<file path="src/rtl/fpu_issue.sv">
// Issue sequencer for the MIX floating-point units: selects FADD/FSUB/FMUL/FDIV,
// drives rA then V on the shared operand bus, waits for stop, writes the result back.
module fpu_issue #(
    parameter int unsigned TIMEOUT = 63
) (
    input  logic         clk,
    input  logic         reset,
    input  logic         start,
    input  logic [2:0]   fcode,
    input  logic [30:0]  rega,
    input  logic [30:0]  mem,
    output logic         busy,
    output logic         done,
    output logic         a_we,
    output logic [30:0]  a_out,
    output logic         ov_set,
    output logic         illegal,
    output logic [3:0]   u_start,
    output logic [30:0]  opnd,
    input  logic [3:0]   u_stop,
    input  logic [123:0] u_out,
    input  logic [3:0]   u_ovf
);

    typedef enum logic [2:0] {
        StIdle,
        StIssue,
        StOpb,
        StWait,
        StWrite
    } state_e;

    localparam logic [7:0] WdLast = 8'(TIMEOUT - 1);

    state_e      state;
    logic [30:0] v_reg;
    logic [1:0]  idx;
    logic [7:0]  wd_cnt;

    logic        legal;
    logic [3:0]  onehot;
    logic        sel_stop;
    logic        sel_ovf;
    logic [30:0] sel_res;

    always_comb begin
        legal    = (fcode >= 3'd1) && (fcode <= 3'd4);
        onehot   = 4'b0001 << (fcode - 3'd1);
        sel_stop = u_stop[idx];
        sel_ovf  = u_ovf[idx];
        unique case (idx)
            2'd0: sel_res = u_out[30:0];
            2'd1: sel_res = u_out[61:31];
            2'd2: sel_res = u_out[92:62];
            2'd3: sel_res = u_out[123:93];
        endcase
    end

    // All outputs are registered: each is loaded on the edge that enters the state it belongs to.
    always_ff @(posedge clk) begin
        if (reset) begin
            state   <= StIdle;
            busy    <= 1'b0;
            done    <= 1'b0;
            a_we    <= 1'b0;
            a_out   <= '0;
            ov_set  <= 1'b0;
            illegal <= 1'b0;
            u_start <= '0;
            opnd    <= '0;
            v_reg   <= '0;
            idx     <= '0;
            wd_cnt  <= '0;
        end else begin
            done    <= 1'b0;
            a_we    <= 1'b0;
            ov_set  <= 1'b0;
            illegal <= 1'b0;
            u_start <= '0;
            case (state)
                StIdle: begin
                    if (start && legal) begin
                        v_reg   <= mem;
                        idx     <= 2'(fcode - 3'd1);
                        u_start <= onehot;
                        opnd    <= rega;
                        busy    <= 1'b1;
                        state   <= StIssue;
                    end else if (start) begin
                        done    <= 1'b1;
                        illegal <= 1'b1;
                        busy    <= 1'b1;
                        state   <= StWrite;
                    end
                end
                StIssue: begin
                    opnd  <= v_reg;
                    state <= StOpb;
                end
                StOpb, StWait: begin
                    // A stop in the final watchdog cycle still counts as a normal completion.
                    if (sel_stop) begin
                        done   <= 1'b1;
                        a_we   <= 1'b1;
                        a_out  <= sel_res;
                        ov_set <= sel_ovf;
                        state  <= StWrite;
                    end else if (state == StOpb) begin
                        wd_cnt <= '0;
                        state  <= StWait;
                    end else if (wd_cnt == WdLast) begin
                        done   <= 1'b1;
                        ov_set <= 1'b1;
                        state  <= StWrite;
                    end else begin
                        wd_cnt <= wd_cnt + 8'd1;
                    end
                end
                StWrite: begin
                    busy  <= 1'b0;
                    opnd  <= '0;
                    state <= StIdle;
                end
                default: begin
                    busy  <= 1'b0;
                    opnd  <= '0;
                    state <= StIdle;
                end
            endcase
        end
    end

endmodule

</file>
<file path="config.mk">
export PLATFORM = ihp-sg13g2
export DESIGN_NAME = fpu_issue
export DESIGN_NICKNAME = d
export VERILOG_FILES = /design/src/rtl/fpu_issue.sv
export SDC_FILE = /design/constraint.sdc
export NUM_CORES = 1
export LEC_CHECK = 0
export BUFFER_PORTS_ARGS = -buffer_cell sg13g2_buf_4
export CORE_MARGIN = 30
export CORE_UTILIZATION = 46
export CTS_CLUSTER_DIAMETER = 200
export DETAILED_ROUTE_END_ITERATION = 7
export PLACE_DENSITY = 0.81
export SLEW_MARGIN = 20
export SYNTH_ARGS = -nofsm -noshare
export SYNTH_HDL_FRONTEND = slang
export SYNTH_SLANG_ARGS = --single-unit
</file>
<file path="constraint.sdc">
create_clock -name clk -period 1.1 [get_ports clk]
set_input_delay 0.22 -clock clk [delete_from_list [all_inputs] [get_ports clk]]
set_output_delay 0.22 -clock clk [all_outputs]
set_load 0.03 [all_outputs]
</file>
## After elaboration in Yosys (flattened, before gate mapping)

Index checks and enable logic that the tools add are counted.

- Output and inout bits: 71
- Flip-flop bits (word level): 115

- Equal/unequal tests: 11
- Order comparisons: 3
- Bitwise operators: 5
- Multiplexer cells: 26
- Reduce and logical (&&, ||, !) cells: 15
- $add $sub $neg: 2
- Shifts and indexed selects: 1

Operators by type and width:

| operator | number |
|---|---|
| $pmux 31 s4 | 1 |
| $pmux 31 s3 | 1 |
| $mux 31 | 1 |
| $mux 8 | 2 |
| $mux 3 | 5 |
| $mux 1 | 11 |
| $reduce_and 2->1 | 5 |
| $pmux 3 s3 | 1 |
| $add 8x1->8 const B | 1 |
| $eq 8x6->1 const B | 1 |
| $eq 3x2->1 const B | 2 |
| $reduce_or 2->1 | 3 |
| $reduce_or 3->1 | 2 |
| $not 1->1 | 5 |
| $bmux 1 s2 | 2 |
| $eq 2x2->1 const B | 2 |
| $ne 2x2->1 const B | 2 |
| $ne 4x4->1 const B | 1 |
| $pmux 1 s2 | 2 |
| $shl 1x3->4 const A | 1 |
| $eq 3x1->1 const B | 1 |
| $ge 3x1->1 const B | 1 |
| $le 3x3->1 const B | 1 |
| $logic_not 3->1 | 1 |
| other kinds (7) | 8 |

## Longest topological paths before layout

Gate-level depths: netlist of run 1.

- Depth after elaboration: 5
- Mapped depth: 8
- Mapped depth without buffers: 4

## Worst setup path after synthesis of run 1

No wires, ideal clock.

- Path type: input port to flip-flop
- From: in fcode[0]
- To: reg u_start[2]
- Path buffers: 3
- Setup time: 0.120 ns
- Cell stages on the path: 6
- Setup slack: -0.029 ns
- Arrival: 1.009 ns
- Cell sequence: buf_4 > o21ai_1 > and4_1 > buf_2 > buf_4 > and4_1

- Longest elaborated chain between the ends: 5
- Elaborated cells on any way between the ends: 8
- Those cells by class: add/sub: 1; order compare: 2; shift: 1; bitwise: 1; reduce/logical: 3

Ends and longest elaborated chain:

| what | line | text |
|---|---|---|
| start, declared | 9 | `input logic [2:0] fcode,` |
| $ge 3x1->1 / $le 3x3->1 (equally long branches) | 47 | `legal = (fcode >= 3'd1) && (fcode <= 3'd4);` |
| $logic_and 1x1->1 | 47 |  |
| $logic_and 1x1->1 | 82 | `if (start && legal) begin` |
| $not 1->1 (no source line) | -- |  |
| $reduce_or 3->1 (no source line) | -- |  |
| end signal, assigned | 85 | `u_start <= onehot;` |
| end, declared | 18 | `output logic [3:0] u_start,` |

Parallel ways exist; a longest one is shown, timed or not.
A chain may end at the register's enable or synchronous reset.

## Worst setup path after layout of run 1

- From: reg state[1]
- To: reg v_reg[8]

- Longest elaborated chain between the ends: 2

Ends and longest elaborated chain:

| what | line | text |
|---|---|---|
| start, declared | 35 | `state_e state;` |
| start signal, assigned | 62 | `state <= StIdle;` |
| start signal, assigned | 88 | `state <= StIssue;` |
| start signal, assigned | 93 | `state <= StWrite;` |
| $logic_not 3->1 | 80 | `case (state)` |
| $reduce_and 2->1 (no source line) | -- |  |
| end signal, assigned | 83 | `v_reg <= mem;` |
| end, declared | 36 | `logic [30:0] v_reg;` |

Every way passes these cells.

==> results of run 1 <==
per-stage QoR:
step                      setup slack (ns)  power, mW
after global routing                -0.106       15.2
after global placement              -0.133       8.37
after CTS                          0.00114       14.5
after detailed placement            -0.141       8.41
final                              -0.0448       14.7
after floorplan                    -0.0127       7.26
cell type report:
cell class / instances / share of cell area [%]
clock buffer: 49 / 7.53
tie: 115 / 4.18
timing repair buffer: 438 / 30.8
inverter: 7 / 0.218
clock inverter: 13 / 0.354
sequential: 115 / 28.2
multi-input combinational: 475 / 28.7
tightest hold or removal path: cells and delay by family:
kind	cells	cell delay, ns
and+or+nand+nor	1	0.03
AOI/OAI and AO/OA	1	0.04
buffers and inverters	1	0.06
cells by family after synthesis:
family	Yosys count	synth area share (%)
AOI/OAI and AO/OA	117	10.6
buffers and inverters	83	5.95
DFF	115	48.1
muxes	33	10.7
other	1	0.0619
and+or+nand+nor	325	24.6
where the power goes:
part	switching, mW	total (mW)	internal [mW]
clock network	1.72	6.06	4.34
registers	0.108	6.15	6.04
logic	1.11	2.52	1.41
per-layer routing:
metal,part of all wire (%),up-vias,wire [um]
Metal3,46,198,16900
Metal4,2.9,2,1060
Metal5,0.041,-,15
Metal2,51,3076,18900
Metal1,-,3510,-
worst paths after layout:
| path | start | end | cells past startpoint |
|---|---|---|---|
| setup / recovery | state[1]$_SDFFE_PP0P_ | v_reg[8]$_SDFFE_PP0P_ | 7 |
| setup reg to reg | state[1]$_SDFFE_PP0P_ | v_reg[8]$_SDFFE_PP0P_ | 7 |
| hold reg to reg | a_out[20]$_SDFFE_PP0P_ | a_out[20]$_SDFFE_PP0P_ | 2 |
| hold / removal | mem[0] | v_reg[0]$_SDFFE_PP0P_ | 3 |
placed cells by master (no fill, tap or decap), types with 12 or more instances in the layout:
cell type	n
nand4_1	38
nand2_1	132
buf_4	287
o21ai_1	12
a221oi_1	33
buf_1	71
dfrbpq_1	111
a21oi_1	45
nand3b_1	32
a21oi_2	25
buf_2	29
nand2_2	30
buf_16	20
tiehi	115
dlygate4sd3_1	12
nand2b_1	39
buf_8	68
mux4_1	33
inv_1	19
what timing repair did:
| action | in CTS | in global routing |
|---|---|---|
| endpoints found under the hold margin | 1 | 11 |
| hold buffers | 1 | 11 |
| setup buffers | 0 | 16 |
| pin swaps | 1 | 55 |
| endpoints found under the setup margin | 65 | 96 |
| resized for setup | 15 | 112 |
cell usage after synthesis, drive strengths merged (8+ instances only):
library cell  count
nor4              9
nand4            38
nand3b           32
a221oi           33
nor2             10
a21oi            70
o21ai            12
nand2           162
nand2b           40
mux4             33
buf              76
nor3              8
dfrbpq          115
==> summary.md, run 1 <==
| Metric | Value |
|---|---|
| Final Cell Area | `20000 um2` |
| Fill cells | `960` |
| Status | `finished, violations left` |
| Crit-path slowest cell | `and4_2` |
| Period utilisation layout | `104%` |
| TritonRoute pass-1 iters | `4` |
| Hold Path Class | `primary input to flop` |
| Share of layout cells above drive strength 1 | `39.7%` |
| Area share of the largest cell type after synthesis | `48.1%` |
| Fin. Hold Viols | `0` |
| Antenna Nets Post-Route | `0` |
| Clock transition at path regs | `0.03 ns` |
| DR vias/cell | `5.60` |
| Worst hold slack | `0.0263 ns` |
| Total CTS buffers | `49` |
| Register area | `5640 um2` |
| GRT overflow | `0` |
| Buffers and inverters on the worst path | `3` |
| Die Area | `48200 um2` |
| Detailed Place HPWL | `29200 um` |
| Failing checks | `max-fanout violations, negative setup slack` |
| Skew final | `0.00663 ns` |
| I/O pins | `271` |
| Fin Setup TNS | `-0.0978 ns` |
| CORE AREA | `25300 um2` |
| Initial antenna violation count | `0` |
| Gpl congestion | `0.630` |
| GR Metal4 Demand/Resource | `0.00906%` |
| Crit path required time | `1.33 ns` |
| Placed Area | `17400 um2` |
| Reg2Reg Setup Slack | `-0.04 ns` |
| Synth Flop Type | `dfrbpq_1` |
| Top post-synthesis cells by area | `dfrbpq_1, mux4_1, nand2_1` |
| Mapped Area | `11700 um2` |
| Worst slew pin tran | `0.226 ns` |
| Post-Synthesis Cells | `674` |
| VDD IR-drop max | `11.1 mV` |
| GRT Overall Usage | `9.65%` |
| Final non-filler cell total | `1212` |
| Core Util, Final | `78.9%` |
| CTS tree | `built` |
| Antenna cells | `0` |
| Nets | `1401` |
| Post-route setup slack | `-0.0448 ns` |
| Maxcap violations | `0` |
| Tap cells | `0` |
| Max-fanout violation count | `1` |
| Leakage power | `543 nW` |
| Slew margin rel. | `91.0%` |
| Metal2 GRT Util | `23.2%` |
| CTS Sinks | `115` |
| Total power divided by cell area | `737 nW/um2` |
| Die Ht | `220 um` |
| Htree depth | `5` |
| CP endpoint kind | `flop` |
| Wire per inst | `30.5 um` |
| Delay of the slowest critical-path stage | `0.23 ns` |
| Buffer depth of the longest clock path | `3` |
| Buffers on Ports | `270` |
| First-pass GRT wire length | `51400 um` |
| Yosys warnings | `1` |
| Crit-path max FO | `3` |
| Initial Utilization | `46.3%` |
| Largest net degree at the start of global routing | `17` |
| Area leader, netlist | `dfrbpq_1` |
| Cell Chain, Critical Path | `nor3_2 -> buf_2 -> and4_2 -> buf_8 -> buf_2 -> nand2_1 -> a21oi_1` |
| Global route hottest layer | `Metal2` |
| Area of the multi-input gates | `5730 um2` |
| Std cell rows | `42` |
| Metal3 Track Usage GR | `16.0%` |
| DR DRC count | `0` |
| Finish-stage setup viols | `8` |
| Worst path arrival time | `1.38 ns` |
| Startpoint types | `flop` |
| Via Count | `6786` |
| Area grow syn2layout | `70.5%` |
| Yosys cell types | `27` |
| Fmax achieved | `873 MHz` |
| Crit-path leading delay family | `simple AND/OR/NAND/NOR gates` |
| Most used cell, CP | `buf_2` |
| Vias in the first global route | `6755` |
| RSZ-0062 raised after global routing | `true` |
| Minimum clock period | `1.14 ns` |
| Slew Viols, Final | `0` |
| CTS Root Cell | `buf_8` |
| Post-synthesis sequential area ratio | `48.1%` |
| Initial DRC count | `553` |
| Clk Latency, worst-skew pair | `0.37 ns` |
| DP Cell Count | `1123` |
| Routed wire length | `37000 um` |
| Setup CP Type | `flop to flop` |
| Synth Register Bits | `115` |
| Die Width | `220 um` |
| Mean post-synth cell area | `17.4 um2` |
Note: power is estimated with default switching activity, not from simulation.
==> run 2: changes to the inputs <==
--- a/config.mk
+++ b/config.mk
@@ -6,7 +6,7 @@
 export NUM_CORES = 1
 export LEC_CHECK = 0
 export BUFFER_PORTS_ARGS = -buffer_cell sg13g2_buf_4
-export CORE_MARGIN = 30
+export CORE_MARGIN = 22
 export CORE_UTILIZATION = 46
 export CTS_CLUSTER_DIAMETER = 200
 export DETAILED_ROUTE_END_ITERATION = 7
==> run 2 against run 1 <==
  * The run still ends with max-fanout violations, negative setup slack unresolved
  * Worst setup slack hardly changed
  * Highest routed layer is now Metal4
  * Non-clock buffer count is 4 higher
  * Hold slack got worse by 0.0028 ns
  * Sequential power hardly changed
  * First-iteration DRC count fell by 14%
  * Cell area shrank 0.39%
==> summary.md, run 2 (synthesized netlist as in run 1, its figures left out) <==
| Metric | Value |
|---|---|
| VDD IR-drop max | `15.5 mV (was 11.1 mV)` |
| Antenna Nets Post-Route | `0 (unchanged)` |
| Fmax achieved | `874 MHz (was 873 MHz)` |
| Initial antenna violation count | `0 (unchanged)` |
| Largest net degree at the start of global routing | `17 (unchanged)` |
| Setup CP Type | `flop to flop (unchanged)` |
| Worst path arrival time | `1.38 ns (about the same)` |
| Seq pwr share | `41.8% (about the same)` |
| Slew Viols, Final | `0 (unchanged)` |
| Final non-filler cell total | `1216 (was 1212)` |
| Nets | `1405 (was 1401)` |
| Crit-path max FO | `8 (was 3)` |
| DP Cell Count | `1130 (was 1123)` |
| Total CTS buffers | `49 (unchanged)` |
| Clock transition at path regs | `0.02 ns (was 0.03 ns)` |
| Detailed Place HPWL | `27100 um (was 29200 um)` |
| Initial DRC count | `478 (was 553)` |
| R2r endpoint | `opnd[12]$_SDFFE_PP0P_ (was v_reg[8]$_SDFFE_PP0P_)` |
| Gpl congestion | `0.666 (was 0.630)` |
| DR DRC count | `0 (unchanged)` |
| CP endpoint kind | `flop (unchanged)` |
| Post-route setup slack | `-0.0448 ns (about the same)` |
| Failing checks | `max-fanout violations, negative setup slack (unchanged)` |
| Period utilisation layout | `104% (about the same)` |
| Tap cells | `0 (unchanged)` |
| Fin Setup TNS | `-0.211 ns (was -0.0978 ns)` |
| I/O pins | `271 (unchanged)` |
| Internal | `11.8 mW (about the same)` |
| RSZ-0062 raised after global routing | `true (unchanged)` |
| Worst slew pin tran | `0.238 ns (was 0.226 ns)` |
| Initial Utilization | `46.3% (unchanged)` |
| Crit path required time | `1.34 ns (was 1.33 ns)` |
| Antenna cells | `0 (unchanged)` |
| CTS Root Cell | `buf_8 (unchanged)` |
| Fin. Hold Viols | `0 (unchanged)` |
| Area grow syn2layout | `69.8% (was 70.5%)` |
| Share of layout cells above drive strength 1 | `39.5% (was 39.7%)` |
| Die Area | `41500 um2 (was 48200 um2)` |
| Worst hold slack | `0.0235 ns (was 0.0263 ns)` |
| Startpoint types | `flop (unchanged)` |
| Vias in the first global route | `6894 (was 6755)` |
| R2R depth | `9 (was 7)` |
| Switch Pwr | `2.95 mW (was 2.94 mW)` |
| CTS Sinks | `115 (unchanged)` |
| Slew margin rel. | `90.5% (was 91.0%)` |
| Most frequent cells in the layout | `buf_4, nand2_1, tiehi, dfrbpq_1, buf_1 (unchanged)` |
| Total power divided by cell area | `741 nW/um2 (was 737 nW/um2)` |
| Hold Path Class | `primary input to flop (unchanged)` |
| Buffers on Ports | `270 (unchanged)` |
| Skew final | `0.0167 ns (was 0.00663 ns)` |
| Tot Pwr | `14.7 mW (about the same)` |
| Minimum clock period | `1.14 ns (about the same)` |
| Wire per inst | `29.5 um (was 30.5 um)` |
| CORE AREA | `25300 um2 (unchanged)` |
| Maxcap violations | `0 (unchanged)` |
| DR vias/cell | `5.64 (was 5.60)` |
| CTS tree | `built (unchanged)` |
| Std cell rows | `42 (unchanged)` |
| Min-delay src | `mem[2] (was mem[0])` |
| Clk pwr share | `41.0% (was 41.2%)` |
| R2R Path Start | `state[1]$_SDFFE_PP0P_ (unchanged)` |
| Buffer depth of the longest clock path | `3 (unchanged)` |
| Worst Setup EP | `opnd[12]$_SDFFE_PP0P_ (was v_reg[8]$_SDFFE_PP0P_)` |
| Clk Latency, worst-skew pair | `0.37 ns (about the same)` |
| Routed wire length | `35900 um (was 37000 um)` |
| Finish-stage setup viols | `8 (unchanged)` |
| Max-fanout violation count | `1 (unchanged)` |
| Leakage power | `545 nW (was 543 nW)` |
| First-pass GRT wire length | `50000 um (was 51400 um)` |
| CP startpoint | `state[1]$_SDFFE_PP0P_ (unchanged)` |
| Via Count | `6858 (was 6786)` |
| Die Ht | `204 um (was 220 um)` |
| Commonest non-fill, non-tap cell in the layout | `buf_4 (unchanged)` |
| Status | `finished, violations left (unchanged)` |
| Reg2Reg Setup Slack | `-0.04 ns (about the same)` |
| Die Width | `204 um (was 220 um)` |
| Switching Fraction | `20.0% (about the same)` |
| Htree depth | `5 (unchanged)` |
| GRT overflow | `0 (unchanged)` |
| TritonRoute pass-1 iters | `5 (was 4)` |
| Fill cells | `977 (was 960)` |
| Comb power frac | `17.3% (was 17.1%)` |
| GRT Overall Usage | `10.6% (was 9.65%)` |
| Place WS | `-0.204 ns (was -0.141 ns)` |
## run 2: changes by cell type in the layout (fill, tap and decap cells not counted), moves of 2 or more
| cell | previous run | this run |
|---|---|---|
| buf_1 | 71 | 82 |
| dlygate4sd3_1 | 12 | 1 |
| buf_2 | 29 | 37 |
| buf_8 | 68 | 62 |
| buf_16 | 20 | 23 |
| nor4_1 | 2 | 4 |
| nor4_2 | 7 | 5 |
## run 2: per-stage QoR
stage               utilization, %  area, um2
global placement              68.6      17400
global route                  78.6      19900
CTS                           75.3      19100
detailed placement            68.6      17400
floorplan                        -      12600
finish                        78.6      19900
## run 2: worst min-delay path by stage
stage / end / slack [ns] / cells past startpoint
floorplan: v_reg[0]$_SDFFE_PP0P_ / 0.28 / 2
global placement: v_reg[18]$_SDFFE_PP0P_ / 0.28 / 2
detailed placement: v_reg[20]$_SDFFE_PP0P_ / 0.29 / 2
CTS: v_reg[20]$_SDFFE_PP0P_ / 0.008 / 3
global route: v_reg[4]$_SDFFE_PP0P_ / -0.01 / 3
finish: v_reg[2]$_SDFFE_PP0P_ / 0.02 / 3
## run 2: layout make-up
cell class / instances / area (um2) / area share [%]
clock buffers: 49 / 1500 / 7.56
clock inverters: 13 / 70.8 / 0.356
repair buffers: 442 / 6100 / 30.7
flip-flops and latches: 115 / 5640 / 28.4
multi-input cells: 475 / 5700 / 28.7
inverters: 7 / 43.5 / 0.219
tie cells: 115 / 835 / 4.20
## run 2: power by group through the flow
| stage | clock network (mW) | logic [mW] | registers [mW] |
|---|---|---|---|
| after global routing | 6.31 | 2.71 | 6.18 |
| after CTS | 6.06 | 2.24 | 6.15 |
| after floorplan | 0 | 0.946 | 6.32 |
| after global placement | 0 | 2.15 | 6.18 |
| final | 6.04 | 2.54 | 6.16 |
| after detailed placement | 0 | 2.19 | 6.19 |
## run 2: what timing repair did
item / 4_1_cts / 5_1_grt
gates resized for setup: 22 / 107
setup endpoints to repair: 77 / 97
hold buffers: 0 / 1
pin swaps: 4 / 53
hold endpoints to repair: 0 / 1
setup buffers: 4 / 22
## run 2: critical path: stages (launching register included)
cell	delay, ns
dfrbpq_2	0.20
buf_8	0.08
nor2b_2	0.05
nor2_2	0.09
buf_8	0.11
buf_16	0.08
buf_4	0.10
buf_1	0.09
nand4_1	0.15
nand2b_1	0.08
## run 2: layer usage
layer | global-route usage (%) | share of wire (%) | vias up | routed length, um
Metal1 | - | - | 3510 | -
Metal2 | 25.9 | 51 | 3101 | 18300
Metal3 | 17.5 | 45 | 247 | 16100
Metal4 | 0.171 | 4.1 | 0 | 1480
Metal5 | 0 | 0 | - | 0
==> run 3: changes to the inputs <==
--- a/config.mk
+++ b/config.mk
@@ -5,9 +5,10 @@
 export SDC_FILE = /design/constraint.sdc
 export NUM_CORES = 1
 export LEC_CHECK = 0
+export ABC_AREA = 1
 export BUFFER_PORTS_ARGS = -buffer_cell sg13g2_buf_4
 export CORE_MARGIN = 22
-export CORE_UTILIZATION = 46
+export CORE_UTILIZATION = 45
 export CTS_CLUSTER_DIAMETER = 200
 export DETAILED_ROUTE_END_ITERATION = 7
 export PLACE_DENSITY = 0.81
==> run 3 against run 2 <==
  * The flow still finishes with violations (max-fanout violations, negative setup slack)
  * Clock power hardly changed
  * Power is 3.5% higher
  * Synthesized cell count is 1.6% higher
  * Die area is 3.6% lower
  * Register-to-register slack better by 0.03 ns
  * Cell area is 8.0% lower
  * Routed wire length is 7.5% lower
  * Clock skew is 0.0060 ns lower
  * Hold slack better by 0.032 ns
==> summary.md, run 3 <==
| Metric | Value |
|---|---|
| Status | `finished, violations left (unchanged)` |
| Failing checks | `max-fanout violations, negative setup slack (unchanged)` |
| Leakage power | `545 nW (about the same)` |
| Die Area | `40000 um2 (was 41500 um2)` |
| Via Count | `6394 (was 6858)` |
| GRT Overall Usage | `10.7% (was 10.6%)` |
| Post-synthesis sequential area ratio | `51.5% (was 48.1%)` |
| Fill cells | `1045 (was 977)` |
| Post-route setup slack | `-0.0118 ns (was -0.0448 ns)` |
| Routed wire length | `33200 um (was 35900 um)` |
| Minimum clock period | `1.11 ns (was 1.14 ns)` |
| Tot Pwr | `15.3 mW (was 14.7 mW)` |
| I/O pins | `271 (unchanged)` |
| Place WS | `-0.359 ns (was -0.204 ns)` |
| Post-Synthesis Cells | `685 (was 674)` |
| Initial DRC count | `310 (was 478)` |
| Detailed Place HPWL | `27100 um (about the same)` |
| Seq pwr share | `42.2% (was 41.8%)` |
| Fmax achieved | `899 MHz (was 874 MHz)` |
| Comb power frac | `18.3% (was 17.3%)` |
| Setup CP Type | `flop to flop (unchanged)` |
| Tap cells | `0 (unchanged)` |
| Buffer depth of the longest clock path | `3 (unchanged)` |
| Wire per inst | `27.5 um (was 29.5 um)` |
| Final non-filler cell total | `1205 (was 1216)` |
| Worst slew pin tran | `0.178 ns (was 0.238 ns)` |
| Total power divided by cell area | `834 nW/um2 (was 741 nW/um2)` |
| Initial Utilization | `45.4% (was 46.3%)` |
| Mean post-synth cell area | `16.0 um2 (was 17.4 um2)` |
| Commonest non-fill, non-tap cell in the layout | `buf_4 (unchanged)` |
| Wl on Metal2 | `16800 um (was 18300 um)` |
| Total CTS buffers | `49 (unchanged)` |
| Antenna cells | `0 (unchanged)` |
| Area grow syn2layout | `67.3% (was 69.8%)` |
| Final Cell Area | `18300 um2 (was 19900 um2)` |
| Cell with the most instances after synthesis | `dfrbpq_1 (was nand2_1)` |
| Core Util, Final | `75.9% (was 78.6%)` |
| First-pass GRT wire length | `47400 um (was 50000 um)` |
| Hold Path Class | `primary input to flop (unchanged)` |
| Std cell rows | `41 (was 42)` |
| Fin. Hold Viols | `0 (unchanged)` |
| Gpl congestion | `0.614 (was 0.666)` |
| Die Width | `200 um (was 204 um)` |
| DR DRC count | `0 (unchanged)` |
| Max-fanout violation count | `1 (unchanged)` |
| WL Metal3 | `15700 um (was 16100 um)` |
| Placed Area | `16300 um2 (was 17400 um2)` |
| Antenna Nets Post-Route | `0 (unchanged)` |
| Top post-synthesis cells by area | `dfrbpq_1, a22oi_1, o21ai_1 (was dfrbpq_1, mux4_1, nand2_1)` |
| Clk Latency, worst-skew pair | `0.37 ns (about the same)` |
| RSZ-0062 raised after global routing | `true (unchanged)` |
| Htree depth | `5 (unchanged)` |
| Buffers on Ports | `270 (unchanged)` |
| VDD IR-drop max | `16.0 mV (was 15.5 mV)` |
| Startpoint types | `flop (unchanged)` |
| CORE AREA | `24100 um2 (was 25300 um2)` |
| Clock transition at path regs | `0.02 ns (about the same)` |
| Largest net degree at the start of global routing | `17 (unchanged)` |
| Most frequent cells in the layout | `buf_4, tiehi, dfrbpq_1, o21ai_1, a22oi_1 (was buf_4, nand2_1, tiehi, dfrbpq_1, buf_1)` |
| CTS tree | `built (unchanged)` |
| DR vias/cell | `5.31 (was 5.64)` |
| TritonRoute pass-1 iters | `5 (unchanged)` |
| Worst path arrival time | `1.35 ns (was 1.38 ns)` |
| CP endpoint kind | `flop (unchanged)` |
| Initial antenna violation count | `0 (unchanged)` |
| Yosys warnings | `1 (unchanged)` |
| Area leader, netlist | `dfrbpq_1 (unchanged)` |
| Slew margin rel. | `92.9% (was 90.5%)` |
| Period utilisation layout | `101% (was 104%)` |
| Internal | `12.1 mW (was 11.8 mW)` |
| Clk pwr share | `39.5% (was 41.0%)` |
| Routed wl Metal4 | `655 um (was 1480 um)` |
| Vias in the first global route | `6514 (was 6894)` |
| Mapped Area | `10900 um2 (was 11700 um2)` |
| Slew Viols, Final | `0 (unchanged)` |
| Area share of the largest cell type after synthesis | `51.5% (was 48.1%)` |
| CTS Sinks | `115 (unchanged)` |
| Nets | `1394 (was 1405)` |
| Share of layout cells above drive strength 1 | `37.5% (was 39.5%)` |
| CTS Root Cell | `buf_8 (unchanged)` |
| DP Cell Count | `1133 (was 1130)` |
| Die Ht | `200 um (was 204 um)` |
| Switching Fraction | `21.1% (was 20.0%)` |
| Skew final | `0.0107 ns (was 0.0167 ns)` |
| Fin Setup TNS | `-0.0179 ns (was -0.211 ns)` |
| Switch Pwr | `3.21 mW (was 2.95 mW)` |
| Synth Flop Type | `dfrbpq_1 (unchanged)` |
| Crit path required time | `1.34 ns (about the same)` |
| Commonest cells post-synth | `dfrbpq_1, o21ai_1, a22oi_1 (was nand2_1, dfrbpq_1, a21oi_1)` |
| Synth Register Bits | `115 (unchanged)` |
| Yosys cell types | `28 (was 27)` |
| Maxcap violations | `0 (unchanged)` |
| Worst hold slack | `0.0558 ns (was 0.0235 ns)` |
| Finish-stage setup viols | `2 (was 8)` |
| Crit-path max FO | `7 (was 8)` |
| GRT overflow | `0 (unchanged)` |
[run 3: changes by cell type after synthesis, sizes merged, moves of 44 or more]
cell | before | now
inv | 7 | 51
nand2 | 162 | 71
nor2b | 4 | 67
o21ai | 12 | 98
a22oi | 2 | 95
[run 3: power groups by stage]
stage | registers, mW | logic [mW] | clock network, mW
3_3_place_gp | 6.46 | 2.51 | 0
4_1_cts | 6.44 | 2.61 | 6.07
5_1_grt | 6.47 | 3.00 | 6.31
6_report | 6.44 | 2.80 | 6.03
2_1_floorplan | 6.66 | 1.15 | 0
3_5_place_dp | 6.47 | 2.56 | 0
[run 3: cell type report]
cell class / count / area (um2) / share of cell area (%)
sequential: 115 / 5640 / 30.8
timing repair buffer: 399 / 5540 / 30.3
multi-input combinational: 463 / 4410 / 24.1
clock buffer: 49 / 1500 / 8.22
tie: 115 / 835 / 4.56
inverter: 51 / 299 / 1.64
clock inverter: 13 / 70.8 / 0.387
[run 3: final timing paths]
check | depth (start not counted) | slack, ns | start | end
worst max-delay path | 8 | -0.01 | idx[1]$_SDFFE_PP0P_ | a_out[10]$_SDFFE_PP0P_
worst min register to register | 2 | 0.29 | v_reg[1]$_SDFFE_PP0P_ | v_reg[1]$_SDFFE_PP0P_
worst max register to register | 8 | -0.01 | idx[1]$_SDFFE_PP0P_ | a_out[10]$_SDFFE_PP0P_
worst min-delay path | 3 | 0.06 | mem[22] | v_reg[22]$_SDFFE_PP0P_
[run 3: worst max-delay path, cell delays in order (launching register included)]
cell	delay, ns
dfrbpq_2	0.22
buf_1	0.09
buf_1	0.07
nor2_2	0.05
buf_2	0.10
buf_2	0.10
a22oi_1	0.10
nand3_1	0.14
nor2b_2	0.12
[run 3: routing by layer]
metal,vias up,share of wire (%),GRT usage [%]
Metal3,109,47,17.8
Metal1,3407,-,-
Metal2,2876,51,26.0
Metal4,2,2.0,0.0902
Metal5,-,0.036,0
[run 3: cell families after synthesis]
family	synth area share, %
buffers and inverters	8.88
xor gates and xnor gates	0.266
DFF	51.5
AOI/OAI and AO/OA	21.3
other	0.0664
and+or+nand+nor	17.9
[run 3: repair_timing]
item,4_1_cts,5_1_grt
resized for setup,12,52
hold buffers,0,2
setup buffers,2,6
pin swaps,2,16
endpoints found under the setup margin,51,86
hold endpoints to repair,0,4
